`config.mk`:
```
export PLATFORM = asap7
export DESIGN_NAME = ica_ram_sequencer_flat
export DESIGN_NICKNAME = d
export VERILOG_FILES = /design/src/rtl/ica_ram_sequencer_if.sv /design/src/rtl/ica_ram_sequencer.sv /design/src/flat_wrapper.sv
export SDC_FILE = /design/constraint.sdc
export NUM_CORES = 1
export LEC_CHECK = 0
export BUFFER_PORTS_ARGS = -buffer_cell BUFx4_ASAP7_75t_R
export CORE_UTILIZATION = 55
export CORNER = WC
export DETAILED_ROUTE_END_ITERATION = 7
export HOLD_SLACK_MARGIN = 3.0
export PLACE_DENSITY = 0.8
export RECOVER_POWER = 25
export SLEW_MARGIN = 20
export SYNTH_ARGS = -nofsm -noshare
export SYNTH_HDL_FRONTEND = slang
export SYNTH_SLANG_ARGS = --single-unit
```
`constraint.sdc`:
```
# times in ps, capacitances in fF
create_clock -name clk -period 480 [get_ports clk]
set_input_delay 72 -clock clk [delete_from_list [all_inputs] [get_ports clk]]
set_output_delay 72 -clock clk [all_outputs]
set_load 5 [all_outputs]
```
`src/rtl/ica_ram_sequencer_if.sv`:
```
// Sequencer bus: start/handshake strobes, RAM control and pass status.
// slave = sequencer side, master = environment (datapath/RAM/test) side.
interface ica_ram_sequencer_if #(
  parameter int ADDR_W = 14
);
  logic              go;
  logic              whiten_valid;
  logic              ica_next;
  logic              ica_converged;
  logic              go_whitening;
  logic              go_fastica;
  logic              mem_rw;
  logic [ADDR_W-1:0] mem_addr;
  logic              z_valid;
  logic              z_last;
  logic [7:0]        pass_idx;
  logic              busy;
  logic              done;
  logic              timeout;

  modport slave (
    input  go,
    input  whiten_valid,
    input  ica_next,
    input  ica_converged,
    output go_whitening,
    output go_fastica,
    output mem_rw,
    output mem_addr,
    output z_valid,
    output z_last,
    output pass_idx,
    output busy,
    output done,
    output timeout
  );

  modport master (
    output go,
    output whiten_valid,
    output ica_next,
    output ica_converged,
    input  go_whitening,
    input  go_fastica,
    input  mem_rw,
    input  mem_addr,
    input  z_valid,
    input  z_last,
    input  pass_idx,
    input  busy,
    input  done,
    input  timeout
  );
endinterface

```
`src/rtl/ica_ram_sequencer.sv`:
```
// Shared sample RAM sequencer: fills from whitening, then replays the
// buffer to FastICA once per pass until convergence or the pass limit.
module ica_ram_sequencer #(
  parameter int ADDR_W     = 14,
  parameter int N_SAMPLES  = 10000,
  parameter int MAX_PASSES = 16
) (
  input  logic                clk,
  input  logic                rst_n,
  ica_ram_sequencer_if.slave  bus
);

  localparam logic [2:0] S_IDLE = 3'd0;
  localparam logic [2:0] S_FILL = 3'd1;
  localparam logic [2:0] S_READ = 3'd2;
  localparam logic [2:0] S_WAIT = 3'd3;
  localparam logic [2:0] S_DONE = 3'd4;

  // Terminal compare keeps the counter in range even at N == 2**ADDR_W
  localparam logic [ADDR_W-1:0] LAST_ADDR = ADDR_W'(N_SAMPLES - 1);
  localparam logic [7:0]        LAST_PASS = 8'(MAX_PASSES - 1);

  logic [2:0]        r_state;
  logic [ADDR_W-1:0] r_addr;
  logic [7:0]        r_pass;
  logic              r_gow;
  logic              r_gof;
  logic              r_zv;
  logic              r_zl;
  logic              r_timeout;

  logic              w_rd;
  logic              w_at_last;

  assign w_rd      = (r_state == S_READ);
  assign w_at_last = (r_addr == LAST_ADDR);

  always_ff @(posedge clk or negedge rst_n) begin
    if (!rst_n) begin
      r_state   <= S_IDLE;
      r_addr    <= '0;
      r_pass    <= '0;
      r_gow     <= 1'b0;
      r_gof     <= 1'b0;
      r_zv      <= 1'b0;
      r_zl      <= 1'b0;
      r_timeout <= 1'b0;
    end else begin
      r_gow <= 1'b0;
      r_gof <= 1'b0;
      // One-cycle RAM read latency
      r_zv  <= w_rd;
      r_zl  <= w_rd && w_at_last;
      unique case (r_state)
        S_IDLE: begin
          if (bus.go) begin
            r_state <= S_FILL;
            r_addr  <= '0;
            r_gow   <= 1'b1;
          end
        end
        S_FILL: begin
          if (bus.whiten_valid) begin
            if (w_at_last) begin
              r_state <= S_READ;
              r_addr  <= '0;
              r_pass  <= '0;
              r_gof   <= 1'b1;
            end else begin
              r_addr <= r_addr + ADDR_W'(1);
            end
          end
        end
        S_READ: begin
          if (w_at_last) begin
            r_state <= S_WAIT;
            r_addr  <= '0;
          end else begin
            r_addr <= r_addr + ADDR_W'(1);
          end
        end
        S_WAIT: begin
          if (bus.ica_converged) begin
            r_state   <= S_DONE;
            r_timeout <= 1'b0;
          end else if (bus.ica_next) begin
            if (r_pass == LAST_PASS) begin
              r_state   <= S_DONE;
              r_timeout <= 1'b1;
            end else begin
              r_state <= S_READ;
              r_pass  <= r_pass + 8'd1;
              r_gof   <= 1'b1;
            end
          end
        end
        S_DONE: begin
          if (bus.go) begin
            r_state   <= S_FILL;
            r_addr    <= '0;
            r_pass    <= '0;
            r_timeout <= 1'b0;
            r_gow     <= 1'b1;
          end
        end
        default: begin
          r_state <= S_IDLE;
          r_addr  <= '0;
        end
      endcase
    end
  end

  assign bus.go_whitening = r_gow;
  assign bus.go_fastica   = r_gof;
  assign bus.mem_rw       = (r_state == S_FILL);
  assign bus.mem_addr     = r_addr;
  assign bus.z_valid      = r_zv;
  assign bus.z_last       = r_zl;
  assign bus.pass_idx     = r_pass;
  assign bus.busy         = (r_state == S_FILL) ||
                            (r_state == S_READ) ||
                            (r_state == S_WAIT);
  assign bus.done         = (r_state == S_DONE);
  assign bus.timeout      = r_timeout;

endmodule

```
`src/flat_wrapper.sv`:
```
// flat-port wrapper written by rule: the top's interface ports become plain ports
module ica_ram_sequencer_flat 
#(
  parameter int ADDR_W     = 14,
  parameter int N_SAMPLES  = 10000,
  parameter int MAX_PASSES = 16
)
  (clk, rst_n, bus_go, bus_whiten_valid, bus_ica_next, bus_ica_converged, bus_go_whitening, bus_go_fastica, bus_mem_rw, bus_mem_addr, bus_z_valid, bus_z_last, bus_pass_idx, bus_busy, bus_done, bus_timeout);
  ica_ram_sequencer_if #(.ADDR_W(ADDR_W)) bus_i ();
  input  logic clk;
  input  logic rst_n;
  input wire logic [$bits(bus_i.go)-1:0] bus_go;
  input wire logic [$bits(bus_i.whiten_valid)-1:0] bus_whiten_valid;
  input wire logic [$bits(bus_i.ica_next)-1:0] bus_ica_next;
  input wire logic [$bits(bus_i.ica_converged)-1:0] bus_ica_converged;
  output wire logic [$bits(bus_i.go_whitening)-1:0] bus_go_whitening;
  output wire logic [$bits(bus_i.go_fastica)-1:0] bus_go_fastica;
  output wire logic [$bits(bus_i.mem_rw)-1:0] bus_mem_rw;
  output wire logic [$bits(bus_i.mem_addr)-1:0] bus_mem_addr;
  output wire logic [$bits(bus_i.z_valid)-1:0] bus_z_valid;
  output wire logic [$bits(bus_i.z_last)-1:0] bus_z_last;
  output wire logic [$bits(bus_i.pass_idx)-1:0] bus_pass_idx;
  output wire logic [$bits(bus_i.busy)-1:0] bus_busy;
  output wire logic [$bits(bus_i.done)-1:0] bus_done;
  output wire logic [$bits(bus_i.timeout)-1:0] bus_timeout;
  assign bus_i.go = bus_go;
  assign bus_i.whiten_valid = bus_whiten_valid;
  assign bus_i.ica_next = bus_ica_next;
  assign bus_i.ica_converged = bus_ica_converged;
  assign bus_go_whitening = bus_i.go_whitening;
  assign bus_go_fastica = bus_i.go_fastica;
  assign bus_mem_rw = bus_i.mem_rw;
  assign bus_mem_addr = bus_i.mem_addr;
  assign bus_z_valid = bus_i.z_valid;
  assign bus_z_last = bus_i.z_last;
  assign bus_pass_idx = bus_i.pass_idx;
  assign bus_busy = bus_i.busy;
  assign bus_done = bus_i.done;
  assign bus_timeout = bus_i.timeout;
  ica_ram_sequencer #(.ADDR_W(ADDR_W), .N_SAMPLES(N_SAMPLES), .MAX_PASSES(MAX_PASSES)) u_core (.clk(clk), .rst_n(rst_n), .bus(bus_i));
endmodule
```
`asap7_excerpts/config.mk`:
```
# Excerpt of asap7/config.mk
# A value set with ?= is a default, which the design's own settings replace.
export DONT_USE_CELLS          = *x1p*_ASAP7* *xp*_ASAP7*
export DONT_USE_CELLS          += SDF* ICG*
export MIN_ROUTING_LAYER       ?= M2
export MIN_CLK_ROUTING_LAYER   ?= M4
export MAX_ROUTING_LAYER       ?= M7
```
`asap7_excerpts/tech.lef`:
```
# Excerpt of asap7/lef/asap7_tech_1x_201209.lef
LAYER M2
  TYPE ROUTING ;
  DIRECTION HORIZONTAL ;
  WIDTH 0.018 ;
  PITCH 0.045 0.036 ;
END M2
LAYER M3
  TYPE ROUTING ;
  DIRECTION VERTICAL ;
  PITCH 0.036 ;
  WIDTH 0.018 ;
END M3
LAYER M4
  TYPE ROUTING ;
  DIRECTION HORIZONTAL ;
  PITCH 0.048 ;
  WIDTH 0.024 ;
END M4
LAYER M5
  TYPE ROUTING ;
  DIRECTION VERTICAL ;
  PITCH 0.048 ;
  WIDTH 0.024 ;
END M5
LAYER M6
  TYPE ROUTING ;
  DIRECTION HORIZONTAL ;
  PITCH 0.064 ;
  WIDTH 0.032 ;
END M6
LAYER M7
  TYPE ROUTING ;
  DIRECTION VERTICAL ;
  PITCH 0.064 ;
  WIDTH 0.032 ;
  TYPE ROUTING ;
  DIRECTION VERTICAL ;
END M7
# Excerpt of asap7/lef/asap7sc7p5t_28_R_1x_220121a.lef
SITE asap7sc7p5t
  CLASS CORE ;
  SIZE 0.054 BY 0.270 ;
END asap7sc7p5t
```
`asap7_excerpts/setRC.tcl`:
```
# Excerpt of asap7/setRC.tcl
# kohm/um and fF/um, for estimates until the routed wires are extracted.
set_layer_rc -layer M2 -resistance 4.62311E-02 -capacitance 1.84542E-01
set_layer_rc -layer M3 -resistance 3.63251E-02 -capacitance 1.53955E-01
set_layer_rc -layer M4 -resistance 2.03083E-02 -capacitance 1.89434E-01
set_layer_rc -layer M5 -resistance 1.93005E-02 -capacitance 1.71593E-01
set_layer_rc -layer M6 -resistance 1.18619E-02 -capacitance 1.76146E-01
set_layer_rc -layer M7 -resistance 1.25311E-02 -capacitance 1.47030E-01
set_wire_rc -signal -resistance 3.23151E-02 -capacitance 1.73323E-01
set_wire_rc -clock -resistance 5.13971E-02 -capacitance 1.44549E-01
```
`asap7_excerpts/cells.lib`:
```
/* Parts of the Liberty data used for synthesis and timing (excerpt, values as in the source). It
   holds, for a selection of cell families, the type with the most total area after synthesis of the
   first run. It also covers part of the worst setup path after synthesis of the first run. Delay
   tables are given for some arcs of that path. Of an arc's conditions, only those that set its
   delay on the path are kept. The other tables are samples, cut to their first index points. All
   files have the units and conditions of the first. Everything else is left out. */
/* asap7/lib/NLDM/asap7sc7p5t_INVBUF_RVT_SS_nldm_220122.lib.gz */
library (asap7sc7p5t_INVBUF_RVT_SS_nldm_211120) {
  delay_model : table_lookup;
  capacitive_load_unit (1,ff);
  leakage_power_unit : "1pW";
  time_unit : "1ps";
  voltage_unit : "1V";
  input_threshold_pct_fall : 50;
  input_threshold_pct_rise : 50;
  nom_temperature : 100;
  nom_voltage : 0.63;
  output_threshold_pct_fall : 50;
  output_threshold_pct_rise : 50;
  slew_lower_threshold_pct_fall : 10;
  slew_lower_threshold_pct_rise : 10;
  slew_upper_threshold_pct_fall : 90;
  slew_upper_threshold_pct_rise : 90;
  operating_conditions (PVT_0P63V_100C) {
    process : 1;
    temperature : 100;
    voltage : 0.63;
  }
  power_lut_template (power_template_7x7_x1) {
    variable_1 : input_transition_time;
    variable_2 : total_output_net_capacitance;
  }
  cell (INVx1_ASAP7_75t_R) {
    area : 0.04374;
    leakage_power () {
      value : 707.158;
    }
    pin (Y) {
      direction : output;
      function : "!A";
      max_capacitance : 46.08;
      internal_power () {
        related_pin : "A";
        rise_power (power_template_7x7_x1) {
          index_1 ("5, 10, 20");
          index_2 ("0.72, 1.44, 2.88");
          values ( \
            "0.0958784, 0.0973585, 0.0984107", \
            "0.0931376, 0.0952473, 0.0964876", \
            "0.0899971, 0.0914557, 0.09301" \
          );
        }
      }
    }
    pin (A) {
      direction : input;
      capacitance : 0.578766;
    }
  }
}
/* asap7/lib/NLDM/asap7sc7p5t_OA_RVT_SS_nldm_211120.lib.gz */
library (asap7sc7p5t_OA_RVT_SS_nldm_211120) {
  lu_table_template (delay_template_7x7_x1) {
    variable_1 : input_net_transition;
    variable_2 : total_output_net_capacitance;
  }
  cell (OA211x2_ASAP7_75t_R) {
    area : 0.11664;
    pin (Y) {
      direction : output;
      function : "(A1 * B * C) + (A2 * B * C)";
      max_capacitance : 92.16;
      timing () {
        related_pin : "B";
        timing_sense : positive_unate;
        timing_type : combinational;
        when : "(A1 * A2 * C)";
        cell_fall (delay_template_7x7_x1) {
          index_1 ("5, 10, 20, 40, 80, 160, 320");
          index_2 ("1.44, 2.88, 5.76, 11.52, 23.04, 46.08, 92.16");
          values ( \
            "52.6754, 58.8834, 68.6641, 84.8274, 114.046, 170.411, 282.341", \
            "54.3689, 60.5942, 70.3764, 86.6268, 115.854, 172.225, 284.156", \
            "57.5715, 63.7942, 73.5612, 89.8033, 119.07, 175.448, 287.356", \
            "64.5959, 70.8144, 80.6286, 96.8584, 126.142, 182.533, 294.458", \
            "79.7972, 85.8514, 95.6142, 111.83, 141.093, 197.478, 309.389", \
            "105.545, 112.206, 122.343, 138.857, 168.102, 224.511, 336.308", \
            "141.372, 148.87, 160.256, 177.742, 207.79, 264.297, 376.009" \
          );
        }
      }
    }
    pin (A1) {
      direction : input;
      capacitance : 0.452518;
    }
    pin (A2) {
      direction : input;
      capacitance : 0.481403;
    }
    pin (B) {
      direction : input;
      capacitance : 0.364942;
    }
    pin (C) {
      direction : input;
      capacitance : 0.375156;
    }
  }
}
/* asap7/lib/NLDM/asap7sc7p5t_SEQ_RVT_SS_nldm_220123.lib */
library (asap7sc7p5t_SEQ_RVT_SS_nldm_220123) {
  lu_table_template (delay_template_7x7) {
    variable_1 : input_net_transition;
    variable_2 : total_output_net_capacitance;
  }
  power_lut_template (passive_power_template_7x1) {
    variable_1 : input_transition_time;
  }
  cell (DFFASRHQNx1_ASAP7_75t_R) {
    area : 0.37908;
    leakage_power () {
      value : 4004.39;
    }
    pin (QN) {
      direction : output;
      function : "IQN";
      max_capacitance : 46.08;
      timing () {
        related_pin : "CLK";
        timing_sense : non_unate;
        timing_type : rising_edge;
        cell_fall (delay_template_7x7) {
          index_1 ("5, 10, 20, 40, 80, 160, 320");
          index_2 ("0.72, 1.44, 2.88, 5.76, 11.52, 23.04, 46.08");
          values ( \
            "80.3453, 89.6984, 103.894, 124.444, 157.11, 215.258, 327.35", \
            "82.1774, 91.5516, 105.75, 126.286, 158.988, 217.08, 329.112", \
            "85.879, 95.2297, 109.433, 129.978, 162.66, 220.817, 332.963", \
            "92.7843, 102.134, 116.347, 136.878, 169.595, 227.733, 339.94", \
            "103.8, 113.186, 127.4, 147.952, 180.674, 238.76, 350.848", \
            "119.48, 128.851, 143.06, 163.615, 196.357, 254.443, 366.515", \
            "141.763, 151.05, 165.217, 185.76, 218.484, 276.574, 388.898" \
          );
        }
      }
    }
    pin (CLK) {
      direction : input;
      capacitance : 0.433982;
      internal_power () {
        when : "(!D * !RESETN * !SETN * !QN)";
        rise_power (passive_power_template_7x1) {
          index_1 ("5, 10");
          values ( \
            "0.212268, 0.210696" \
          );
        }
      }
    }
    pin (D) {
      direction : input;
      capacitance : 0.527811;
    }
    pin (RESETN) {
      direction : input;
      capacitance : 0.704025;
    }
    pin (SETN) {
      direction : input;
      capacitance : 1.02641;
    }
    ff (IQN,IQNN) {
      clear : "!SETN";
      clocked_on : "CLK";
      next_state : "!D";
      preset : "!RESETN";
    }
  }
}
/* asap7/lib/NLDM/asap7sc7p5t_SIMPLE_RVT_SS_nldm_211120.lib.gz */
library (asap7sc7p5t_SIMPLE_RVT_SS_nldm_211120) {
  lu_table_template (delay_template_7x7_x1) {
    variable_1 : input_net_transition;
    variable_2 : total_output_net_capacitance;
  }
  cell (AND3x1_ASAP7_75t_R) {
    area : 0.08748;
    leakage_power () {
      value : 1507.8;
    }
    pin (Y) {
      direction : output;
      function : "(A * B * C)";
      max_capacitance : 46.08;
    }
    pin (A) {
      direction : input;
      capacitance : 0.548668;
    }
    pin (B) {
      direction : input;
      capacitance : 0.511133;
    }
    pin (C) {
      direction : input;
      capacitance : 0.510343;
    }
  }
  cell (OR3x1_ASAP7_75t_R) {
    area : 0.08748;
    leakage_power () {
      value : 1201.74;
    }
    pin (Y) {
      direction : output;
      function : "(A) + (B) + (C)";
      max_capacitance : 46.08;
    }
    pin (A) {
      direction : input;
      capacitance : 0.549179;
    }
    pin (B) {
      direction : input;
      capacitance : 0.510903;
    }
    pin (C) {
      direction : input;
      capacitance : 0.511424;
    }
  }
  cell (OR4x1_ASAP7_75t_R) {
    area : 0.10206;
    pin (Y) {
      direction : output;
      function : "(A) + (B) + (C) + (D)";
      max_capacitance : 46.08;
      timing () {
        related_pin : "C";
        timing_sense : positive_unate;
        timing_type : combinational;
        cell_fall (delay_template_7x7_x1) {
          index_1 ("5, 10, 20, 40, 80, 160, 320");
          index_2 ("0.72, 1.44, 2.88, 5.76, 11.52, 23.04, 46.08");
          values ( \
            "55.8305, 62.1563, 72.2673, 88.9718, 118.536, 174.891, 286.385", \
            "56.8317, 63.1459, 73.2411, 89.9646, 119.531, 175.885, 287.384", \
            "58.7006, 65.0076, 75.1061, 91.827, 121.428, 177.756, 289.253", \
            "62.1578, 68.4598, 78.5703, 95.2756, 124.853, 181.19, 292.716", \
            "68.5641, 74.97, 85.1382, 101.969, 131.607, 187.915, 299.43", \
            "77.4539, 84.1589, 94.863, 112.248, 142.525, 199.155, 310.546", \
            "92.0786, 99.2649, 110.555, 128.498, 159.276, 216.44, 328.729" \
          );
        }
      }
    }
    pin (A) {
      direction : input;
      capacitance : 0.553988;
    }
    pin (B) {
      direction : input;
      capacitance : 0.50988;
    }
    pin (C) {
      direction : input;
      capacitance : 0.505853;
    }
    pin (D) {
      direction : input;
      capacitance : 0.524946;
    }
  }
}
```
# The excerpt's cells in the synthesized netlist of the first run
synth_cells_by_type:
  columns: ["lib_cell", "n", "area_um2"]
  rows:
  - ["DFFASRHQNx1", 30, 11.372]
  - ["INVx1", 36, 1.575]
  - ["AND3x1", 16, 1.400]
  - ["OR3x1", 14, 1.225]
  - ["OA211x2", 7, 0.816]
  - ["OR4x1", 4, 0.408]
  - ["other types (28)", 94, 10.191]
  - ["all cells", 201, 26.988]

# Worst setup path after synthesis of the first run, arc by arc
# No wires, ideal clock.
synth_path_start:
  kind: "register to register"
  launch_clk_at_ps: 0.0
synth_path_arcs:
  columns: ["lib_cell", "pins", "edge_in_out", "input_transition_ps", "fanout", "load_fF", "arc_delay_ps", "t_out_ps"]
  rows:
  - ["DFFASRHQNx1", "CLK->QN", "rise->fall", 0.0, 4, 2.77, 100.9, 100.9]
  - ["OR3x1", "B->Y", "fall->fall", 58.9, 4, 2.42, 65.4, 166.3]
  - ["OR4x1", "C->Y", "fall->fall", 36.2, 4, 2.02, 71.9, 238.1]
  - ["OR3x2", "B->Y", "fall->fall", 36.6, 5, 3.64, 69.0, 307.1]
  - ["OR3x1", "C->Y", "fall->fall", 34.6, 1, 0.36, 46.2, 353.3]
  - ["OA211x2", "B->Y", "fall->fall", 15.9, 1, 1.12, 54.9, 408.2]
  - ["BUFx6f", "A->Y", "fall->fall", 22.9, 1, 0.52, 27.0, 435.2]
synth_capture:
  arrival_ps: 435.2
  required_time_ps: 469.4
  path_slack_ps: 34.2

==> reports/metrics.csv, run 1 <==
stage;metric;value;unit
outcome;status;completed;
placement;IO Port Bufs;35;
cells_and_area;synthesis-to-layout area growth;25.2;%
cells_and_area;register area;11.4;um2
detailed_routing;via count;2080;
timing;setup TNS;0;ps
logic_synthesis;Synth area leader;DFFASRHQNx1;
timing;Slew headroom;37.5;%
pwr;Seq pwr share;49.4;%
logic_synthesis;dominant cells by area after synthesis;DFFASRHQNx1 42%, INVx1 5.8%, AND3x1 5.2%;
floorplan;Die Height;9.00;um
timing;Final Cycle Share;95.8;%
clocking;setup bufs post-CTS;0;
pwr;clock power share;44.0;%
pwr;P_sw;0.0212;mW
pwr;Gate power share;6.6;%
worst_setup_path;crit path DAT;388;ps
clocking;TritonCTS clock tree;built;
floorplan;row count;25;
logic_synthesis;post-synth top area share;42.1;%
clocking;CTS buffer count;5;
cells_and_area;commonest non-fill, non-tap cells in the layout;36 x INVx1, 34 x BUFx4, 30 x DFFASRHQNx1, 30 x TIEHIx1, 20 x BUFx2;
pwr;Pleak;462;nW
pwr;Int Power;0.0502;mW
clocking;CTS root buffer;BUFx2;
worst_setup_path;Worst path max stage delay;114;ps
clocking;post-CTS resize count;0;
worst_setup_path;type of origin of the critical path;flop;
grt;largest net degree at the start of global routing;31;
timing;RSZ-0062 raised after global routing;no;
clocking;Clock Latency Late Sink;73;ps
logic_synthesis;Mapped Cells;201;
worst_setup_path;crit-path cells;INVx1, BUFx2, OR3x1, INVx1, BUFx4;
timing;Final Max Tran Viols;0;
worst_setup_path;Buf+Inv Stages, Crit Path;4;
floorplan;total die area;81.1;um2
logic_synthesis;Netlist cell types;34;
cells_and_area;number of diodes;0;
detailed_routing;DRT iter0 DRCs;68;
worst_setup_path;CP Class;reg -> out;
cells_and_area;fin util;71.9;%
detailed_routing;WL per Instance;1.56;um
pwr;Final Power;0.0718;mW
cells_and_area;fillcell total;270;
detailed_routing;M2 WL;184;um
detailed_routing;M4 routed WL;55;um
timing;setup violators final;0;
pwr;Worst VDD drop;900;uV
placement;Post-Place Setup Slack;39.8;ps
cells_and_area;commonest non-fill, non-tap cell in the layout;INVx1;
grt;global-route wire length before repair;855;um
worst_setup_path;critical path's slowest cell;DFFASRHQNx1;
grt;gr ovfl total;0;
detailed_routing;DR WL M3;247;um
floorplan;Die X;9.00;um
timing;final setup margin;20.3;ps
detailed_routing;Routed WL;507;um
logic_synthesis;Synth Area per Inst;0.134;um2
worst_setup_path;critical path endpoint category;output pin;
clocking;clk slew on worst S/H paths;41;ps
floorplan;io pins;36;
logic_synthesis;count of state elements after synthesis;30;
timing;Fin Hold WS;29.7;ps
timing;Slew @ Worst Pin;200;ps
logic_synthesis;Ys Warns;1;
worst_setup_path;Worst Path Required;408;ps
run;max_cap viols;0;
timing;Hold Vio Cnt, Final;0;
hold_path;Worst Hold Class;in -> async;
clocking;H-tree Lvls;2;
timing;Final min period;460;ps
detailed_routing;post-detailed-route via-to-cell ratio;6.42;
floorplan;core area;47.0;um2
timing;FMAX;2180;MHz
clocking;Clock Tree Buf Depth;2;
cells_and_area;share of cells above drive strength 1;32.5;%
detailed_routing;DRC;0;
placement;DP Wirelength;390;um
cells_and_area;Multi-input gate area;13.0;um2
placement;gp weighted congestion;0.528;
clocking;number of clock sinks;30;
pwr;Pwr Density;2120;nW/um2
worst_setup_path;cell family with most CP delay;buffers and inverters;
cells_and_area;Final #Nets;281;
logic_synthesis;post-synthesis cell area;27.0;um2
detailed_routing;post-route ant nets;0;
logic_synthesis;Seq/Total Area, Yosys;42.1;%
grt;number of global-route vias before repair;1934;
timing;Final Skew;6.40;ps
floorplan;Starting Density;57.4;%
grt;GRT Total Usage;8.33;%
clocking;Post-CTS Hold Buffers;0;
pwr;switching power share of the total;29.5;%
detailed_routing;DRT Pass-1 Iters;2;
worst_setup_path;most frequent CP cell;INVx1;
worst_setup_path;worst-path maximum fanout;4;
worst_setup_path;Reg2Reg Setup Slack;33;ps
## per-layer routing
metal | global-route usage (%) | share of wire, %
M3 | 16.3 | 49
M2 | 19.1 | 36
M4 | 2.86 | 11
M6 | 0 | 0
M7 | 0 | 0
M5 | 2.56 | 3.9
## cells by family after synthesis
family	synth area share (%)
other cells	0.162
buf+inv	9.62
simple gates	26.6
flops	42.1
xor+xnor	1.78
compound gates	19.7
## state kept, by name (all words and copies together), names as in the netlist
name and flops:
u_core.bus.mem_addr 14, u_core.bus.pass_idx 8, u_core.r_state 3, u_core.bus.go_fastica 1, u_core.bus.go_whitening 1, u_core.bus.timeout 1
u_core.bus.z_last 1, u_core.bus.z_valid 1
## worst paths after layout
check	start	end	cells past startpoint
worst max register to register	u_core.r_state[1]	u_core.bus.mem_addr[2]	6
min in group clk	bus_go	u_core.bus.go_whitening	2
worst min-delay path	rst_n	u_core.bus.mem_addr[12]	1
worst min register to register	u_core.bus.timeout	u_core.bus.timeout	1
worst max-delay path	u_core.r_state[1]	bus_mem_rw	5
max in group asynchronous	rst_n	u_core.bus.pass_idx[1]	1
## cell usage after synthesis, drive strengths merged
cell        n
OA31        1
AO21        9
NAND2      10
AO32        2
AND4        3
AOI21       6
OAI22       1
OR5         1
OA211       7
DFFASRHQN  30
AND5        2
NOR3        2
OR3        15
OR4         4
NOR2        7
OAI21       6
XNOR2       2
OR2         7
AND2        8
INV        36
TIEHI       1
AND3       16
XOR2        1
NAND3       1
BUF        11
OA21        5
AO31        2
AO221       5
## worst reg2reg max path: stages (launching register included)
cell and delay, ps:
DFFASRHQNx1 120, AND2x4 46, AO32x1 84, BUFx2 59, OR3x1 54, NAND2x1 19
AND3x1 39
## layout make-up
cell class,instances,area share (%)
Tie cell,30,3.88
Sequential cell,30,33.6
Multi-Input combinational cell,123,38.4
Inverter,36,4.66
Clock buffer,6,1.60
Tap cell,50,4.31
Timing Repair Buffer,49,13.5
## power groups by stage
stage	registers, mW	logic (mW)	clock network [mW]
6_report	0.0354	0.00477	0.0316
5_1_grt	0.0354	0.00514	0.0337
4_1_cts	0.0354	0.00478	0.0322
3_5_place_dp	0.0366	0.00478	0
3_3_place_gp	0.0366	0.00477	0
2_1_floorplan	0.0366	0.00225	0
## metrics by stage
stage	instances	cell area, um2
finish	324	33.8
global route	324	33.8
CTS	324	33.8
detailed placement	318	33.3
global placement	318	33.3
floorplan	230	28.3
Power figures use the tool's default switching activity.
==> inputs of run 2 (changes only) <==
Settings changed: ABC_AREA set to 1, PLACE_DENSITY 0.8 to 0.78, SLEW_MARGIN 20 to 30.
==> run 2 against run 1 <==
Effect of this change: first-iteration DRC count decreased by 50%; sequential share of layout area decreased by 4.8 points; highest routed layer unchanged; critical path type is now reg -> reg; clock-buffer cell count increased by 1; largest cell class unchanged; combinational power increased to 36 times the previous value; core utilization decreased by 3.8 points; hold slack got worse by 0.38 ps.
==> reports/metrics.csv, run 2 <==
stage;metric;value;unit
clocking;Post-CTS Hold Buffers;0;
floorplan;Die X;9.73;um
worst_setup_path;crit path DAT;509;ps
clocking;Clock Tree Buf Depth;2;
grt;number of global-route vias before repair;2143;
detailed_routing;post-route ant nets;0;
detailed_routing;DRT Pass-1 Iters;3;
detailed_routing;DRT iter0 DRCs;34;
logic_synthesis;Synth area leader;DFFASRHQNx1;
grt;GR peak layer;M2;
timing;Final Skew;6.38;ps
placement;IO Port Bufs;35;
timing;Final Max Tran Viols;0;
timing;setup violators final;0;
logic_synthesis;Netlist cell types;28;
floorplan;Die Height;9.73;um
clocking;CTS root buffer;BUFx2;
worst_setup_path;crit-path cells;INVx3, NAND2x2, NOR2x2, BUFx2, NOR2x2, AOI21x1, OAI21x1, OAI21x1;
hold_path;Worst Hold Class;in -> async;
timing;Hold Vio Cnt, Final;0;
detailed_routing;via count;2295;
detailed_routing;WL per Instance;1.46;um
placement;gp weighted congestion;0.524;
logic_synthesis;Synth Area per Inst;0.125;um2
timing;Fin Hold WS;29.3;ps
clocking;TritonCTS clock tree;built;
clocking;setup bufs post-CTS;0;
placement;Post-Place Setup Slack;19.5;ps
timing;FMAX;2140;MHz
cells_and_area;max reg flops;14;
detailed_routing;post-detailed-route via-to-cell ratio;5.88;
logic_synthesis;dominant cells by area after synthesis;DFFASRHQNx1 35%, OAI21x1 11%, NAND2x1 10%;
worst_setup_path;cell family with most CP delay;compound AO/OA/AOI/OAI gates;
cells_and_area;commonest non-fill, non-tap cells in the layout;38 x INVx1, 38 x NAND2x1, 35 x NOR2x1;
floorplan;total die area;94.6;um2
logic_synthesis;Synth async-reset ratio;100;%
worst_setup_path;critical path endpoint category;flop;
clocking;post-CTS resize count;0;
grt;M4 Use GR;2.70;%
worst_setup_path;stages on the worst setup path;8;
cells_and_area;number of diodes;0;
logic_synthesis;Mapped Cells;262;
grt;global-route wire length before repair;966;um
grt;largest net degree at the start of global routing;31;
placement;DP Wirelength;451;um
worst_setup_path;critical path's slowest cell;DFFASRHQNx1;
worst_setup_path;worst-path maximum fanout;8;
detailed_routing;Routed WL;571;um
clocking;Clock Latency Late Sink;74;ps
detailed_routing;DRC;0;
detailed_routing;M2 WL;236;um
grt;M2 GRT Util;18.0;%
clocking;clk slew on worst S/H paths;43;ps
timing;Slew headroom;34.9;%
placement;Post-DP Area;39.0;um2
timing;Slew @ Worst Pin;208;ps
timing;RSZ-0062 raised after global routing;no;
logic_synthesis;post-synthesis cell area;32.8;um2
floorplan;Starting Density;56.6;%
worst_setup_path;Worst path max stage delay;136;ps
floorplan;row count;28;
pwr;Pwr Density;6710;nW/um2
logic_synthesis;Seq/Total Area, Yosys;34.6;%
grt;GR Layer Usage M3;14.3;%
timing;Final min period;467;ps
clocking;number of clock sinks;30;
clocking;H-tree Lvls;2;
cells_and_area;final instance area;39.5;um2
cells_and_area;synthesis-to-layout area growth;20.2;%
worst_setup_path;CP Class;reg -> reg;
grt;GRT Total Usage;7.70;%
run;max_cap viols;0;
logic_synthesis;Ys Warns;1;
clocking;CTS buffer count;5;
logic_synthesis;Synth Flop Type;DFFASRHQNx1;
worst_setup_path;Buf+Inv Stages, Crit Path;2;
cells_and_area;share of cells above drive strength 1;27.8;%
timing;final setup margin;13.0;ps
grt;gr ovfl total;0;
worst_setup_path;FF-to-FF path depth;8;
logic_synthesis;post-synth top area share;34.6;%
worst_setup_path;type of origin of the critical path;flop;
pwr;Worst VDD drop;2290;uV
worst_setup_path;Worst Path Required;522;ps
floorplan;core area;58.0;um2
detailed_routing;M4 routed WL;44;um
cells_and_area;Final #Nets;340;
logic_synthesis;count of state elements after synthesis;30;
detailed_routing;DR WL M3;270;um
worst_setup_path;Reg2Reg Setup Slack;13;ps
floorplan;io pins;36;
timing;setup TNS;0;ps
timing;Final Cycle Share;97.3;%
outcome;status;completed;
pwr;Pleak;465;nW
logic_synthesis;synth cell count leaders;38 x INVx1, 38 x NAND2x1, 35 x NOR2x1, 32 x OAI21x1, 30 x DFFASRHQNx1;
-- run 2: logic make-up (layout without fill, tap and decap cells) --
kind of cell | count (synthesis) | in the layout | share of synthesized area [%]
AOI/OAI and AO/OA | 57 | 57 | 19.0
xor gates and xnor gates | 5 | 5 | 2.44
and+or+nand+nor | 117 | 117 | 34.5
buffers and inverters | 52 | 95 | 9.33
other | 1 | 30 | 0.133
DFF | 30 | 30 | 34.6
-- run 2: per-stage QoR --
stage                     std cells  utilization (%)  power [mW]
after floorplan                 291                -       0.210
after global placement          383             67.2       0.235
after detailed placement        383             67.2       0.236
after CTS                       390             68.1       0.266
after global routing            390             68.1       0.276
final                           390             68.1       0.265
-- run 2: path summary, 6_finish.rpt --
| path | from | endpoint |
|---|---|---|
| max | u_core.r_state[0] | u_core.bus.mem_addr[9] |
| min | rst_n | u_core.bus.mem_addr[6] |
| max reg2reg | u_core.r_state[0] | u_core.bus.mem_addr[9] |
| min reg2reg | u_core.bus.timeout | u_core.bus.timeout |
| max in group asynchronous | rst_n | u_core.bus.mem_addr[13] |
| min in group clk | bus_go | u_core.r_state[2] |
-- run 2: cell type report --
cell class,instances,area (um2)
fillers,318,18.5
multi-input cells,179,18.4
flip-flops and latches,30,11.4
repair buffers,43,4.14
inverters,45,2.13
well taps,56,1.63
tie cells,30,1.31
clock buffers,7,0.510
-- run 2: per-layer routing --
layer	part of all wire, %	vias up
M1	-	926
M4	7.7	27
M5	3.3	0
M3	47	94
M6	0	0
M7	0	-
M2	41	1248
-- run 2: where the power goes --
part / switching [mW] / internal [mW]
registers: 0.00991 / 0.0508
clock network: 0.0190 / 0.0115
logic: 0.110 / 0.0629
==> inputs of run 3 (changes only) <==
==> constraint.sdc (replaced) <==
# times in ps, capacitances in fF
create_clock -name clk -period 480 [get_ports clk]
set_input_delay 24 -clock clk [delete_from_list [all_inputs] [get_ports clk]]
set_output_delay 24 -clock clk [all_outputs]
set_load 5 [all_outputs]
==> run 3 against run 2 <==
Effect of this change: flip-flop and latch count unchanged; register-to-register slack worse by 2 ps; critical path type unchanged; final cell count up 1.8%; highest routed layer unchanged; largest cell class unchanged.
==> reports/metrics.csv, run 3 (synthesis results as in run 2) <==
stage;metric;value;unit
hold_path;Worst Hold Class;in -> reg;
worst_setup_path;Worst path max stage delay;136;ps
timing;setup TNS;0;ps
cells_and_area;commonest non-fill, non-tap cells in the layout;38 x INVx1, 38 x NAND2x1, 35 x NOR2x1, 35 x BUFx4, 32 x OAI21x1;
cells_and_area;synthesis-to-layout area growth;21.8;%
floorplan;Die X;9.73;um
worst_setup_path;Worst Path Required;522;ps
grt;global-route wire length before repair;968;um
detailed_routing;post-route ant nets;0;
hold_path;hold endpoint;u_core.r_state[2];
placement;Post-Place Setup Slack;19.5;ps
floorplan;row count;28;
worst_setup_path;worst-path maximum fanout;8;
worst_setup_path;Reg2Reg Setup Slack;11;ps
worst_setup_path;critical path's slowest cell;DFFASRHQNx1;
worst_setup_path;crit path DAT;511;ps
pwr;Pleak;472;nW
cells_and_area;Final #Nets;347;
worst_setup_path;CP Class;reg -> reg;
hold_path;worst hold start;bus_go;
floorplan;Starting Density;56.6;%
cells_and_area;fillcell total;316;
timing;Final Max Tran Viols;0;
detailed_routing;DR WL M3;277;um
clocking;CTS buffer count;5;
detailed_routing;DRC;0;
timing;Slew @ Worst Pin;139;ps
worst_setup_path;reg2reg start;u_core.r_state[0];
clocking;Clock Latency Late Sink;73;ps
placement;DP Wirelength;451;um
clocking;TritonCTS clock tree;built;
worst_setup_path;cell family with most CP delay;compound AO/OA/AOI/OAI gates;
run;max_cap viols;0;
cells_and_area;number of diodes;0;
worst_setup_path;critical path endpoint category;flop;
worst_setup_path;crit-path cells;INVx3, NAND2x2, NOR2x2, BUFx2, NOR2x2, AOI21x1, OAI21x1, OAI21x1;
clocking;Clock Tree Buf Depth;2;
detailed_routing;Routed WL;578;um
cells_and_area;Post-Layout Cell Count;397;
detailed_routing;M4 routed WL;42;um
floorplan;total die area;94.6;um2
hold_path;Hold Path Depth;4;
grt;gr ovfl total;0;
grt;largest net degree at the start of global routing;31;
timing;setup violators final;0;
worst_setup_path;type of origin of the critical path;flop;
floorplan;io pins;36;
timing;Final Cycle Share;97.7;%
timing;Fin Hold WS;10.4;ps
placement;Post-DP Area;39.0;um2
detailed_routing;via count;2344;
placement;placed cells;383;
detailed_routing;DRT iter0 DRCs;25;
timing;RSZ-0062 raised after global routing;no;
worst_setup_path;FF-to-FF path depth;8;
floorplan;Die Height;9.73;um
cells_and_area;share of cells above drive strength 1;29.3;%
clocking;clk slew on worst S/H paths;44;ps
cells_and_area;Multi-input gate area;18.4;um2
clocking;setup bufs post-CTS;0;
pwr;Pwr Density;6640;nW/um2
timing;Final min period;469;ps
worst_setup_path;reg2reg end;u_core.bus.mem_addr[9];
floorplan;core area;58.0;um2
cells_and_area;max reg flops;14;
detailed_routing;DRT Pass-1 Iters;3;
cells_and_area;fin util;69.0;%
cells_and_area;final instance area;40.0;um2
detailed_routing;WL per Instance;1.46;um
worst_setup_path;Buf+Inv Stages, Crit Path;2;
clocking;H-tree Lvls;2;
outcome;status;completed;
clocking;number of clock sinks;30;
timing;Slew headroom;56.7;%
detailed_routing;M2 WL;238;um
detailed_routing;post-detailed-route via-to-cell ratio;5.90;
timing;final setup margin;11.0;ps
placement;gp weighted congestion;0.524;
clocking;CTS root buffer;BUFx2;
cells_and_area;register area;11.4;um2
timing;Final Skew;5.99;ps
clocking;post-CTS resize count;0;
pwr;Final Power;0.266;mW
timing;FMAX;2130;MHz
placement;IO Port Bufs;35;
grt;GRT Total Usage;7.73;%
grt;number of global-route vias before repair;2142;
timing;Hold Vio Cnt, Final;0;
pwr;Worst VDD drop;2290;uV
==> run 3: cell types whose count changed in the layout (fill, tap and decap cells not counted), sizes merged <==
| cell | change |
|---|---|
| BUF | +7 |
==> run 3: worst max-delay path by stage <==
stage | start | end | cells after the start
after floorplan | u_core.r_state[0] | u_core.bus.mem_addr[7] | 8
after global placement | u_core.r_state[0] | u_core.bus.mem_addr[9] | 8
after detailed placement | u_core.r_state[0] | u_core.bus.mem_addr[9] | 8
after CTS | u_core.r_state[0] | u_core.bus.mem_addr[9] | 8
after global routing | u_core.r_state[0] | u_core.bus.mem_addr[9] | 8
final | u_core.r_state[0] | u_core.bus.mem_addr[9] | 8
==> run 3: report_power, final <==
group / leakage, nW / internal (mW) / total (mW) / switching, mW
combinational: 408 / 0.0635 / 0.174 / 0.111
sequential: 57.2 / 0.0508 / 0.0607 / 0.00986
clock: 6.60 / 0.0115 / 0.0305 / 0.0191
==> run 3: what timing repair did <==
item	CTS	global route
hold buffers	4	1
endpoints found under the hold margin	32	8
endpoints found under the setup margin	0	0
==> run 3: metal layers <==
metal	global-route usage [%]	part of all wire, %	vias up
M2	18.0	41	1283
M5	2.68	3.5	0
M3	14.4	48	94
M6	0	0	0
M1	-	-	940
M4	2.70	7.3	27
M7	0	0	-
==> run 3: layout make-up <==
cell class / count / share of cell area [%]
clock buffer: 7 / 1.28
inverter: 45 / 5.32
multi-input combinational: 179 / 45.9
sequential: 30 / 28.4
tap: 56 / 4.08
tie: 30 / 3.28
timing repair buffer: 50 / 11.7
==> run 3: worst register-to-register path, stage by stage, from the launching register on <==
cell and delay (ps):
DFFASRHQNx1 136, INVx3 35, NAND2x2 26, NOR2x2 21, BUFx2 43, NOR2x2 34
AOI21x1 78, OAI21x1 41, OAI21x1 24
